`src/rtl/jk_drv_pkg.sv`:
```
// Shared types and command encodings for the JK bank driver.
// Commands are {j,k}; 2'b11 tristates the bank and is never issued.
package jk_drv_pkg;

  typedef enum logic [1:0] {
    IDLE   = 2'd0,
    APPLY  = 2'd1,
    SETTLE = 2'd2,
    CHECK  = 2'd3
  } state_e;

  localparam logic [1:0] CMD_HOLD    = 2'b00;
  localparam logic [1:0] CMD_SET     = 2'b10;
  localparam logic [1:0] CMD_RESET   = 2'b01;
  localparam logic [1:0] CMD_ILLEGAL = 2'b11;

  function automatic logic [1:0] cmd_for(input logic tgt_bit);
    return tgt_bit ? CMD_SET : CMD_RESET;
  endfunction

endpackage

```
`src/rtl/jk_change_picker.sv`:
```
// Combinational: selects the lowest-index set bits of pending_i, at most MAX_CHANGES of them.
// Zero latency; no flow control.
module jk_change_picker #(
  parameter int WIDTH       = 8,
  parameter int MAX_CHANGES = 2
) (
  input  logic [WIDTH-1:0] pending_i,
  output logic [WIDTH-1:0] sel_o
);

  int cnt;

  always_comb begin
    sel_o = '0;
    cnt   = 0;
    for (int i = 0; i < WIDTH; i++) begin
      if (pending_i[i] && (cnt < MAX_CHANGES)) begin
        sel_o[i] = 1'b1;
        cnt      = cnt + 1;
      end
    end
  end

endmodule

```
`src/rtl/jk_bank_driver.sv`:
```
// Drives a bank of JK flip-flops to a target word, at most MAX_CHANGES bits per cycle, then verifies readback.
// Latency: done pulses ceil(popcount(diff)/MAX_CHANGES)+2 cycles after transfer; tgt_ready is low while busy.
module jk_bank_driver
  import jk_drv_pkg::*;
#(
  parameter int WIDTH       = 8,
  parameter int MAX_CHANGES = 2
) (
  input  logic             clk,
  input  logic             rst_n,
  input  logic             tgt_valid,
  input  logic [WIDTH-1:0] tgt_data,
  output logic             tgt_ready,
  output logic [WIDTH-1:0] j_out,
  output logic [WIDTH-1:0] k_out,
  input  logic [WIDTH-1:0] q_in,
  output logic             busy,
  output logic             done,
  output logic             mismatch
);

  state_e           state_q, state_d;
  logic [WIDTH-1:0] target_q, target_d;
  logic [WIDTH-1:0] pending_q, pending_d;
  logic [WIDTH-1:0] shadow_q, shadow_d;
  logic [WIDTH-1:0] j_q, j_d;
  logic [WIDTH-1:0] k_q, k_d;
  logic             rdy_q, rdy_d;

  logic             take;
  logic [WIDTH-1:0] pend_src;
  logic [WIDTH-1:0] tgt_word;
  logic [WIDTH-1:0] sel;
  logic             apply_go;
  logic             mismatch_w;
  logic [1:0]       cmd;

  // The picker looks at whatever must still be commanded next cycle:
  // the fresh diff on a transfer, otherwise the remaining pending bits.
  always_comb begin
    take     = tgt_valid && rdy_q && (state_q == IDLE);
    pend_src = take ? (tgt_data ^ shadow_q) : pending_q;
    tgt_word = take ? tgt_data : target_q;
  end

  jk_change_picker #(
    .WIDTH       (WIDTH),
    .MAX_CHANGES (MAX_CHANGES)
  ) u_picker (
    .pending_i (pend_src),
    .sel_o     (sel)
  );

  assign mismatch_w = (state_q == CHECK) && (q_in != shadow_q);

  always_comb begin
    state_d   = state_q;
    target_d  = tgt_word;
    pending_d = pending_q;
    shadow_d  = shadow_q;
    j_d       = '0;
    k_d       = '0;
    rdy_d     = 1'b0;
    apply_go  = 1'b0;
    cmd       = CMD_HOLD;

    unique case (state_q)
      IDLE: begin
        rdy_d = 1'b1;
        if (take) begin
          rdy_d = 1'b0;
          if (pend_src != '0) apply_go = 1'b1;
          else                state_d  = SETTLE;
        end
      end
      APPLY: begin
        if (pending_q != '0) apply_go = 1'b1;
        else                 state_d  = SETTLE;
      end
      SETTLE: state_d = CHECK;
      CHECK: begin
        state_d = IDLE;
        rdy_d   = 1'b1;
        if (mismatch_w) shadow_d = q_in;
      end
      default: state_d = IDLE;
    endcase

    // Commands are registered so the bank sees them for exactly one cycle,
    // and the shadow tracks each group as it is issued.
    if (apply_go) begin
      state_d   = APPLY;
      pending_d = pend_src & ~sel;
      for (int i = 0; i < WIDTH; i++) begin
        cmd = sel[i] ? cmd_for(tgt_word[i]) : CMD_HOLD;
        if (cmd == CMD_ILLEGAL) cmd = CMD_HOLD;
        {j_d[i], k_d[i]} = cmd;
        if (sel[i]) shadow_d[i] = tgt_word[i];
      end
    end
  end

  always_ff @(posedge clk or negedge rst_n) begin
    if (!rst_n) begin
      state_q   <= IDLE;
      target_q  <= '0;
      pending_q <= '0;
      shadow_q  <= '0;
      j_q       <= '0;
      k_q       <= '0;
      rdy_q     <= 1'b0;
    end else begin
      state_q   <= state_d;
      target_q  <= target_d;
      pending_q <= pending_d;
      shadow_q  <= shadow_d;
      j_q       <= j_d;
      k_q       <= k_d;
      rdy_q     <= rdy_d;
    end
  end

  assign j_out     = j_q;
  assign k_out     = k_q;
  assign tgt_ready = rdy_q;
  assign busy      = (state_q != IDLE);
  assign done      = (state_q == CHECK);
  assign mismatch  = mismatch_w;

endmodule

```
`config.mk`:
```
export PLATFORM = ihp-sg13g2
export DESIGN_NAME = jk_bank_driver
export DESIGN_NICKNAME = d
export VERILOG_FILES = /design/src/rtl/jk_drv_pkg.sv /design/src/rtl/jk_change_picker.sv /design/src/rtl/jk_bank_driver.sv
export SDC_FILE = /design/constraint.sdc
export NUM_CORES = 1
export LEC_CHECK = 0
export ABC_AREA = 0
export BUFFER_PORTS_ARGS = -buffer_cell sg13g2_buf_2
export CAP_MARGIN = 20
export CORE_MARGIN = 20
export CORE_UTILIZATION = 49
export CTS_CLUSTER_SIZE = 5
export DETAILED_ROUTE_END_ITERATION = 12
export PLACE_DENSITY = 0.76
export SYNTH_ARGS = -nofsm -noshare
export SYNTH_HDL_FRONTEND = slang
export SYNTH_HIERARCHICAL = 1
export SYNTH_SLANG_ARGS = --single-unit
```
`constraint.sdc`:
```
create_clock -name clk -period 5.05 [get_ports clk]
set_clock_uncertainty 0.05 [all_clocks]
set_input_delay 0.2525 -clock clk [delete_from_list [all_inputs] [get_ports clk]]
set_output_delay 0.2525 -clock clk [all_outputs]
set_load 0.1 [all_outputs]
```
==> out/qor.txt, run 1 <==
outcome - complete, no violations
CP arrival - 2.02 ns
distinct cell type count after synthesis - 24
Max-slew headroom - 0.862
Fmax - 514 MHz
DRT iter0 DRCs - 113
Metal3 wire length - 2.72 mm
pin count of the biggest net entering global routing - 9
Synth top area share - 0.537
Synth area leader - dfrbpq_1
Metal4 WL - 110 µm
crit end category - flip-flop
number of global-route vias before repair - 1601
CTS sink cnt - 43
unrepaired setup endpoints after global routing - false
Synth Area per Inst - 20.7 µm²
Leakage - 212 nW
n_taps - 0
nets@finish - 266
count of pins over their slew limit - 0
GRT Overall Usage - 0.0555
Max clock buf depth - 2
Final GP Congestion - 0.453
Final Setup Violations - 0
Worst Hold Class - primary input to asynchronous set/reset pin
final hold viol count - 0
post-detailed-route count of antenna-violating nets - 0
vias per cell - 6.06
clk slew on worst S/H paths - 0.05 ns
min Tclk post-route - 1.95 ns
H-tree depth - 3
dominant cells by area after synthesis - dfrbpq_1 (54%), mux2_1 (18%), xor2_1 (5.9%), nor2b_1 (3.7%), o21ai_1 (3.5%)
CTS resizes - 0
# port buffers - 38
Layout area overhead - 13.3%
Syn Nets - 209
Seq/Total Area, Yosys - 0.537
first-pass GRT wire length - 9.91 mm
WL per Instance - 25.5 µm
die area - 0.0168 mm²
setup TNS - 0 ns
Routed WL - 6.38 mm
chip width - 130 µm
Ant. Diodes - 0
initial antenna violation count - 0
WHS - 0.189 ns
drt drc - 0
total CTS buffers - 9
Worst-Skew Late Latency - 0.23 ns
Pwr Total - 1.41 mW
Worst Path Max Fanout - 8
worst slew pin tran - 0.347 ns
Critical Path RT - 5.12 ns
Highest Signal Layer - Metal4
yosys warns - 4
remaining global-route overflow - 0
final worst path period share - 0.386
Die Ht - 130 µm
peak supply drop - 1.68 mV
placed cell area - 0.00429 mm²
setup bufs post-CTS - 0
io pins - 39
Synth top cells by count - dfrbpq_1 (43), mux2_1 (40), nor2_1 (16), nor2b_1 (16), xor2_1 (16)
fraction of layout cells with a size suffix above 1 - 0.212
Clock Tree Root - buf_4
CTS tree - done
Syn Inst Count - 190
DP Wirelength - 5.08 mm
power density cells - 317 mW/mm²
total number of vias - 1514
nature of the critical path startpoint - flip-flop
Synth Register Bits - 43
Mapped Area - 0.00393 mm²
count leader, synth - dfrbpq_1
drt pass-1 iters - 4
Core ar. - 0.00742 mm²
starting density of the core - 0.529
Most used DFF post-synth - dfrbpq_1
Metal2 wire length - 3.55 mm
type of the worst setup path - flip-flop to flip-flop
design area - 0.00445 mm²
row count - 22
hold buffer count at CTS - 0
Max-Cap Viols - 0
max-fanout violation count - 0
through the flow:
step / instances / setup slack [ns] / utilization
6_report: 250 / 3.10 / 0.599
5_1_grt: 250 / 2.95 / 0.599
4_1_cts: 250 / 3.11 / 0.599
3_5_place_dp: 236 / 3.10 / 0.578
3_3_place_gp: 236 / 3.19 / 0.578
2_1_floorplan: 190 / 3.08 / -
final timing paths:
check / start / endpoint / slack, ns / cells past startpoint
worst min register to register: state_q[1] / state_q[0] / 0.27 / 2
max in group asynchronous: rst_n / j_out[3] / 4.26 / 3
worst max-delay path: state_q[0] / shadow_q[7] / 3.10 / 10
min in group clk: tgt_data[2] / target_q[2] / 0.22 / 2
worst max register to register: state_q[0] / shadow_q[7] / 3.10 / 10
worst min-delay path: rst_n / j_out[5] / 0.19 / 1
final cells by class:
type,instances,area (µm²)
Multi-Input combinational cell,135,1710
Clock buffer,9,131
Sequential cell,43,2110
Fill cell,381,2980
Clock inverter,5,27.2
Inverter,7,38.1
Timing Repair Buffer,51,439
per-layer routing:
layer	global-route usage	vias to the layer above
Metal4	0	0
Metal3	0.0838	25
Metal1	-	806
Metal2	0.146	683
Metal5	0	-
worst max-delay path: stages, from the launching register on:
cell	delay [ns]
dfrbpq_1	0.20
or2_2	0.16
nor2_2	0.07
buf_1	0.20
mux2_1	0.22
buf_1	0.14
nor2_1	0.16
o21ai_1	0.13
a221oi_1	0.21
o21ai_1	0.14
mux2_1	0.16
layout by cell type (no fill, tap or decap):
| master | instances |
|---|---|
| inv_1 | 12 |
| nor4_1 | 4 |
| mux2_1 | 40 |
| dfrbpq_1 | 43 |
| a21oi_2 | 1 |
| buf_1 | 13 |
| or2_2 | 1 |
| a221oi_1 | 3 |
| nand2b_1 | 5 |
| a21oi_1 | 4 |
| nor3_1 | 2 |
| nor2b_1 | 16 |
| a21o_1 | 1 |
| a21o_2 | 1 |
| buf_2 | 38 |
| or2_1 | 1 |
| xor2_1 | 16 |
| nor4_2 | 2 |
| and2_1 | 2 |
| nor2_2 | 1 |
| nor2_1 | 16 |
| o21ai_1 | 15 |
| nand2_1 | 4 |
| buf_4 | 9 |
sequential cells by signal (all words and copies together), names as in the netlist:
| name | flops |
|---|---|
| target_q | 8 |
| pending_q | 8 |
| j_out | 8 |
| shadow_q | 8 |
| state_q | 2 |
| tgt_ready | 1 |
| k_out | 8 |
power breakdown:
part           internal (mW)  switching (mW)
logic                  0.259           0.331
clock network         0.0684          0.0762
registers              0.629          0.0462
cell families after synthesis:
group | synth area share
AO/OA/AOI/OAI | 0.0656
AND/OR/NAND/NOR | 0.125
XOR/XNOR | 0.0591
buffers and inverters | 0.0291
flip-flops | 0.537
multiplexers | 0.185
(Power assumes the default switching activity.)
==> run 2: changes to the inputs <==
Clock period 5.05 ns to 1.8 ns, I/O delays scaled along.
==> out/qor.txt, run 2 (synthesized netlist as in run 1, its figures left out) <==
Max-slew headroom - 0.871 (+0.00915)
slowest stage cell, crit path - nor4_2
starting density of the core - 0.529 (unchanged)
row count - 22 (unchanged)
total CTS buffers - 9 (unchanged)
nature of the critical path startpoint - flip-flop
initial antenna violation count - 0 (unchanged)
crit-path max cell delay - 0.24 ns (+0.02 ns)
Fmax - 589 MHz (+15%)
crit end category - flip-flop
Max-Cap Viols - 0 (unchanged)
final worst path period share - 0.943 (+0.557)
power density cells - 890 mW/mm² (+180%)
Final Setup Violations - 0 (unchanged)
drt pass-1 iters - 4 (unchanged)
max-fanout violation count - 0 (unchanged)
Pwr Total - 4.06 mW (+190%)
peak supply drop - 11.1 mV (+560%)
post-detailed-route count of antenna-violating nets - 0 (unchanged)
final hold viol count - 0 (unchanged)
outcome - complete, no violations
non-filler cells in the finished layout - 264 (+5.6%)
Worst Hold Class - primary input to asynchronous set/reset pin
most frequent cells in the layout - dfrbpq_1 (40), buf_2 (39), mux2_1 (36), buf_1 (26)
die area - 0.0168 mm² (unchanged)
pin count of the biggest net entering global routing - 9 (unchanged)
WL per Instance - 25.5 µm (+0.13%)
Clock Tree Root - buf_4
Core ar. - 0.00742 mm² (unchanged)
# port buffers - 38 (unchanged)
commonest non-fill, non-tap cell in the layout - dfrbpq_1
number of global-route vias before repair - 1641 (+2.5%)
vias per cell - 5.75 (-5.0%)
Placed Cells - 237 (+0.42%)
unrepaired setup endpoints after global routing - true
DP Wirelength - 5.26 mm (+3.5%)
worst slew pin tran - 0.324 ns (-0.0229 ns)
Leakage - 206 nW (-2.7%)
min Tclk post-route - 1.70 ns (-0.251 ns)
CTS tree - done
Metal4 WL - 133 µm (+21%)
DRT iter0 DRCs - 71 (-37%)
Worst Path Max Fanout - 6 (-2)
clk slew on worst S/H paths - 0.05 ns (about the same)
Layout area overhead - 16.2%
crit-path cells - or2_2 -> nor2_2 -> mux2_2 -> nor4_2 -> o21ai_1 -> a221oi_1 -> o21ai_1 -> buf_1 -> nor2_1
chip width - 130 µm (unchanged)
remaining global-route overflow - 0 (unchanged)
Ant. Diodes - 0 (unchanged)
CP arrival - 1.75 ns (-0.27 ns)
type of the worst setup path - flip-flop to flip-flop
CTS sink cnt - 43 (unchanged)
Critical Path RT - 1.86 ns (-3.26 ns)
worst path bufs/invs - 1 (-1)
crit-path leading delay family - simple AND/OR/NAND/NOR gates
drt drc - 0 (unchanged)
n_taps - 0 (unchanged)
# fillers - 370 (-2.9%)
Routed WL - 6.74 mm (+5.7%)
first-pass GRT wire length - 10.2 mm (+3.2%)
GRT Overall Usage - 0.0572 (+0.00168)
Die Ht - 130 µm (unchanged)
count of pins over their slew limit - 0 (unchanged)
total number of vias - 1519 (+0.33%)
Max clock buf depth - 2 (unchanged)
Final GP Congestion - 0.453 (unchanged)
Critical Path Most Common Cell - o21ai_1
Metal3 wire length - 2.89 mm (+6.3%)
Metal2 wire length - 3.72 mm (+4.8%)
H-tree depth - 3 (unchanged)
fraction of layout cells with a size suffix above 1 - 0.231 (+0.0191)
io pins - 39 (unchanged)
nets@finish - 278 (+4.5%)
Worst-Skew Late Latency - 0.23 ns (about the same)
[run 2: changes by cell type in the layout (fill, tap and decap cells not counted)]
cell      change
dfrbpq_1      -3
buf_2         +1
mux2_2        +4
mux2_1        -4
buf_1        +13
dfrbpq_2      +3
[run 2: per-layer routing]
layer | GRT usage | vias up | part of all wire
Metal2 | 0.146 | 669 | 0.55
Metal3 | 0.0893 | 19 | 0.43
Metal5 | 0 | - | 0
Metal1 | - | 831 | -
Metal4 | 0 | 0 | 0.020
[run 2: final cells by class]
type | instances | area, µm² | share of cell area
inverters | 7 | 38.1 | 0.00835
multi-input cells | 135 | 1710 | 0.375
clock inverters | 5 | 27.2 | 0.00596
repair buffers | 63 | 528 | 0.116
clock buffers | 11 | 145 | 0.0318
flip-flops and latches | 43 | 2110 | 0.463
[run 2: report_power, final]
part / total [mW] / switching, mW / internal (mW)
sequential: 1.90 / 0.126 / 1.77
clock: 0.419 / 0.215 / 0.204
combinational: 1.75 / 0.969 / 0.778
total: 4.06 / 1.31 / 2.75
[run 2: timing repair]
item / in CTS / in global routing
gates resized for setup: 0 / 3
hold buffers: 0 / 0
setup buffers: 0 / 11
setup endpoints to repair: 0 / 7
[run 2: final timing paths]
path,cells after the start,end,start,slack [ns]
hold / removal,1,pending_q[2],rst_n,0.02
min in group clk,2,target_q[7],tgt_data[7],0.06
setup / recovery,9,k_out[7],state_q[0],0.10
hold reg to reg,1,pending_q[7],pending_q[7],0.29
max in group asynchronous,3,j_out[2],rst_n,1.15
setup reg to reg,9,k_out[7],state_q[0],0.10
[run 2: metrics by stage]
stage / setup TNS (ns) / instance area, µm² / utilization / worst slack, ns / hold WS, ns
global route: -0.0589 / 4560 / 0.615 / -0.0256 / 0.00153
floorplan: -0.0894 / 3940 / - / -0.0468 / 0.137
global placement: 0 / 4310 / 0.580 / 0.123 / 0.254
finish: 0 / 4560 / 0.615 / 0.103 / 0.0221
detailed placement: 0 / 4310 / 0.580 / 0.0799 / 0.261
CTS: 0 / 4480 / 0.603 / 0.0587 / 0.0169
==> run 3: changes to the inputs <==
Settings changed: PLACE_DENSITY 0.76 to 0.69.
==> out/qor.txt, run 3 (synthesized netlist as in run 1, its figures left out) <==
outcome - complete, no violations
CTS sink cnt - 43 (unchanged)
fraction of layout cells with a size suffix above 1 - 0.232 (+0.000879)
n_taps - 0 (unchanged)
Max-slew headroom - 0.872 (about the same)
Core ar. - 0.00742 mm² (unchanged)
Worst-Skew Late Latency - 0.23 ns (about the same)
pin count of the biggest net entering global routing - 9 (unchanged)
worst slew pin tran - 0.322 ns (-0.00207 ns)
Fmax - 574 MHz (-2.6%)
Final WS setup - 0.0581 ns (-0.0453 ns)
min Tclk post-route - 1.74 ns (+0.0453 ns)
nets@finish - 277 (-0.36%)
WL per Instance - 26.3 µm (+3.1%)
nature of the critical path startpoint - flip-flop
post-detailed-route count of antenna-violating nets - 0 (unchanged)
count of pins over their slew limit - 0 (unchanged)
Metal3 GRT Util - 0.0821 (-0.00720)
Global Route Metal4 Usage - 0 (unchanged)
Max-Cap Viols - 0 (unchanged)
Worst Hold Class - primary input to asynchronous set/reset pin
final hold viol count - 0 (unchanged)
Die Ht - 130 µm (unchanged)
Ant. Diodes - 0 (unchanged)
Final Setup Violations - 0 (unchanged)
row count - 22 (unchanged)
H-tree depth - 3 (unchanged)
Worst Path Max Fanout - 5 (-1)
Leakage - 206 nW (-0.25%)
initial antenna violation count - 0 (unchanged)
GR Layer Usage Metal2 - 0.161 (+0.0141)
Worst R2R End - shadow_q[6]
commonest non-fill, non-tap cell in the layout - dfrbpq_1
peak supply drop - 6.83 mV (-38%)
Layout area overhead - 16.0%
remaining global-route overflow - 0 (unchanged)
final worst path period share - 0.968 (+0.0252)
GRT Overall Usage - 0.0582 (+0.000997)
CTS tree - done
chip width - 130 µm (unchanged)
starting density of the core - 0.529 (unchanged)
number of global-route vias before repair - 1579 (-3.8%)
DP Wirelength - 5.40 mm (+2.7%)
Clock Tree Root - buf_4
type of the worst setup path - flip-flop to flip-flop
Reg2Reg Depth - 9 (unchanged)
Pwr Total - 4.08 mW (+0.39%)
crit end category - flip-flop
most frequent cells in the layout - dfrbpq_1 (41), buf_2 (40), mux2_1 (36), buf_1 (24)
die area - 0.0168 mm² (unchanged)
total number of vias - 1576 (+3.8%)
# fillers - 389 (+5.1%)
power density cells - 895 mW/mm² (+0.55%)
vias per cell - 5.99 (+4.1%)
Worst R2R Start - state_q[0]
drt drc - 0 (unchanged)
# port buffers - 38 (unchanged)
first-pass GRT wire length - 10.4 mm (+1.9%)
max-fanout violation count - 0 (unchanged)
reg2reg setup slack - 0.06 ns (-0.05 ns)
end of the critical path - shadow_q[6]
clk slew on worst S/H paths - 0.05 ns (about the same)
global route hottest layer - Metal2
drt pass-1 iters - 4 (unchanged)
Worst Setup SP - state_q[0]
Final GP Congestion - 0.483 (+6.6%)
Place WS - 0.0348 ns (-0.0451 ns)
total CTS buffers - 9 (unchanged)
Critical Path RT - 1.87 ns (about the same)
Routed WL - 6.92 mm (+2.7%)
CP arrival - 1.81 ns (+0.06 ns)
DRT iter0 DRCs - 106 (+49%)
Max clock buf depth - 2 (unchanged)
io pins - 39 (unchanged)
Finished Core Util - 0.614 (-0.000978)
==> run 3: cell types whose count changed in the layout (fill, tap and decap cells not counted) <==
cell | previous run | this run
buf_2 | 39 | 40
dfrbpq_1 | 40 | 41
buf_1 | 26 | 24
dfrbpq_2 | 3 | 2
==> run 3: layout make-up <==
class                   instances  area, µm²  area share
repair buffers                 62        523       0.115
inverters                       7       38.1     0.00836
clock inverters                 5       27.2     0.00597
flip-flops and latches         43       2110       0.463
clock buffers                  11        145      0.0319
multi-input cells             135       1710       0.376
==> run 3: stage by stage <==
step                hold slack, ns  area [µm²]  std cells  TNS (ns)
global route                0.0236        4560        263   -0.0344
finish                      0.0362        4560        263         0
detailed placement           0.269        4330        240         0
CTS                         0.0321        4500        256         0
global placement             0.254        4330        240         0
floorplan                    0.137        3940        190   -0.0894
==> run 3: power by group <==
group,internal (mW),switching (mW),total [mW]
sequential,1.77,0.134,1.90
clock,0.204,0.220,0.425
combinational,0.772,0.979,1.75
==> run 3: what timing repair did <==
| action | CTS | global route |
|---|---|---|
| setup buffers | 0 | 7 |
| hold endpoints to repair | 0 | 0 |
| endpoints found under the setup margin | 0 | 6 |
| resized for setup | 0 | 2 |
| hold buffers | 0 | 0 |
==> run 3: how the worst min path moves through the flow <==
stage | slack (ns) | from | depth (start not counted) | to
floorplan | 0.14 | rst_n | 0 | j_out[0]
global placement | 0.25 | state_q[1] | 2 | state_q[0]
detailed placement | 0.27 | rst_n | 1 | k_out[5]
CTS | 0.03 | rst_n | 1 | k_out[5]
global route | 0.02 | rst_n | 1 | target_q[5]
finish | 0.04 | rst_n | 1 | target_q[5]
==> run 3: per-layer routing <==
| layer | up-vias | wire (µm) |
|---|---|---|
| Metal5 | - | 0 |
| Metal3 | 46 | 2780 |
| Metal4 | 0 | 249 |
| Metal1 | 831 | - |
| Metal2 | 699 | 3890 |
==> run 3: critical path, cell delays in order (launching register included) <==
cell and delay, ns:
dfrbpq_1 0.20, or2_2 0.16, nor2_2 0.14, mux2_2 0.24, nor4_2 0.14, buf_2 0.13, o21ai_1 0.07, a221oi_1 0.19
o21ai_1 0.14, mux2_1 0.16
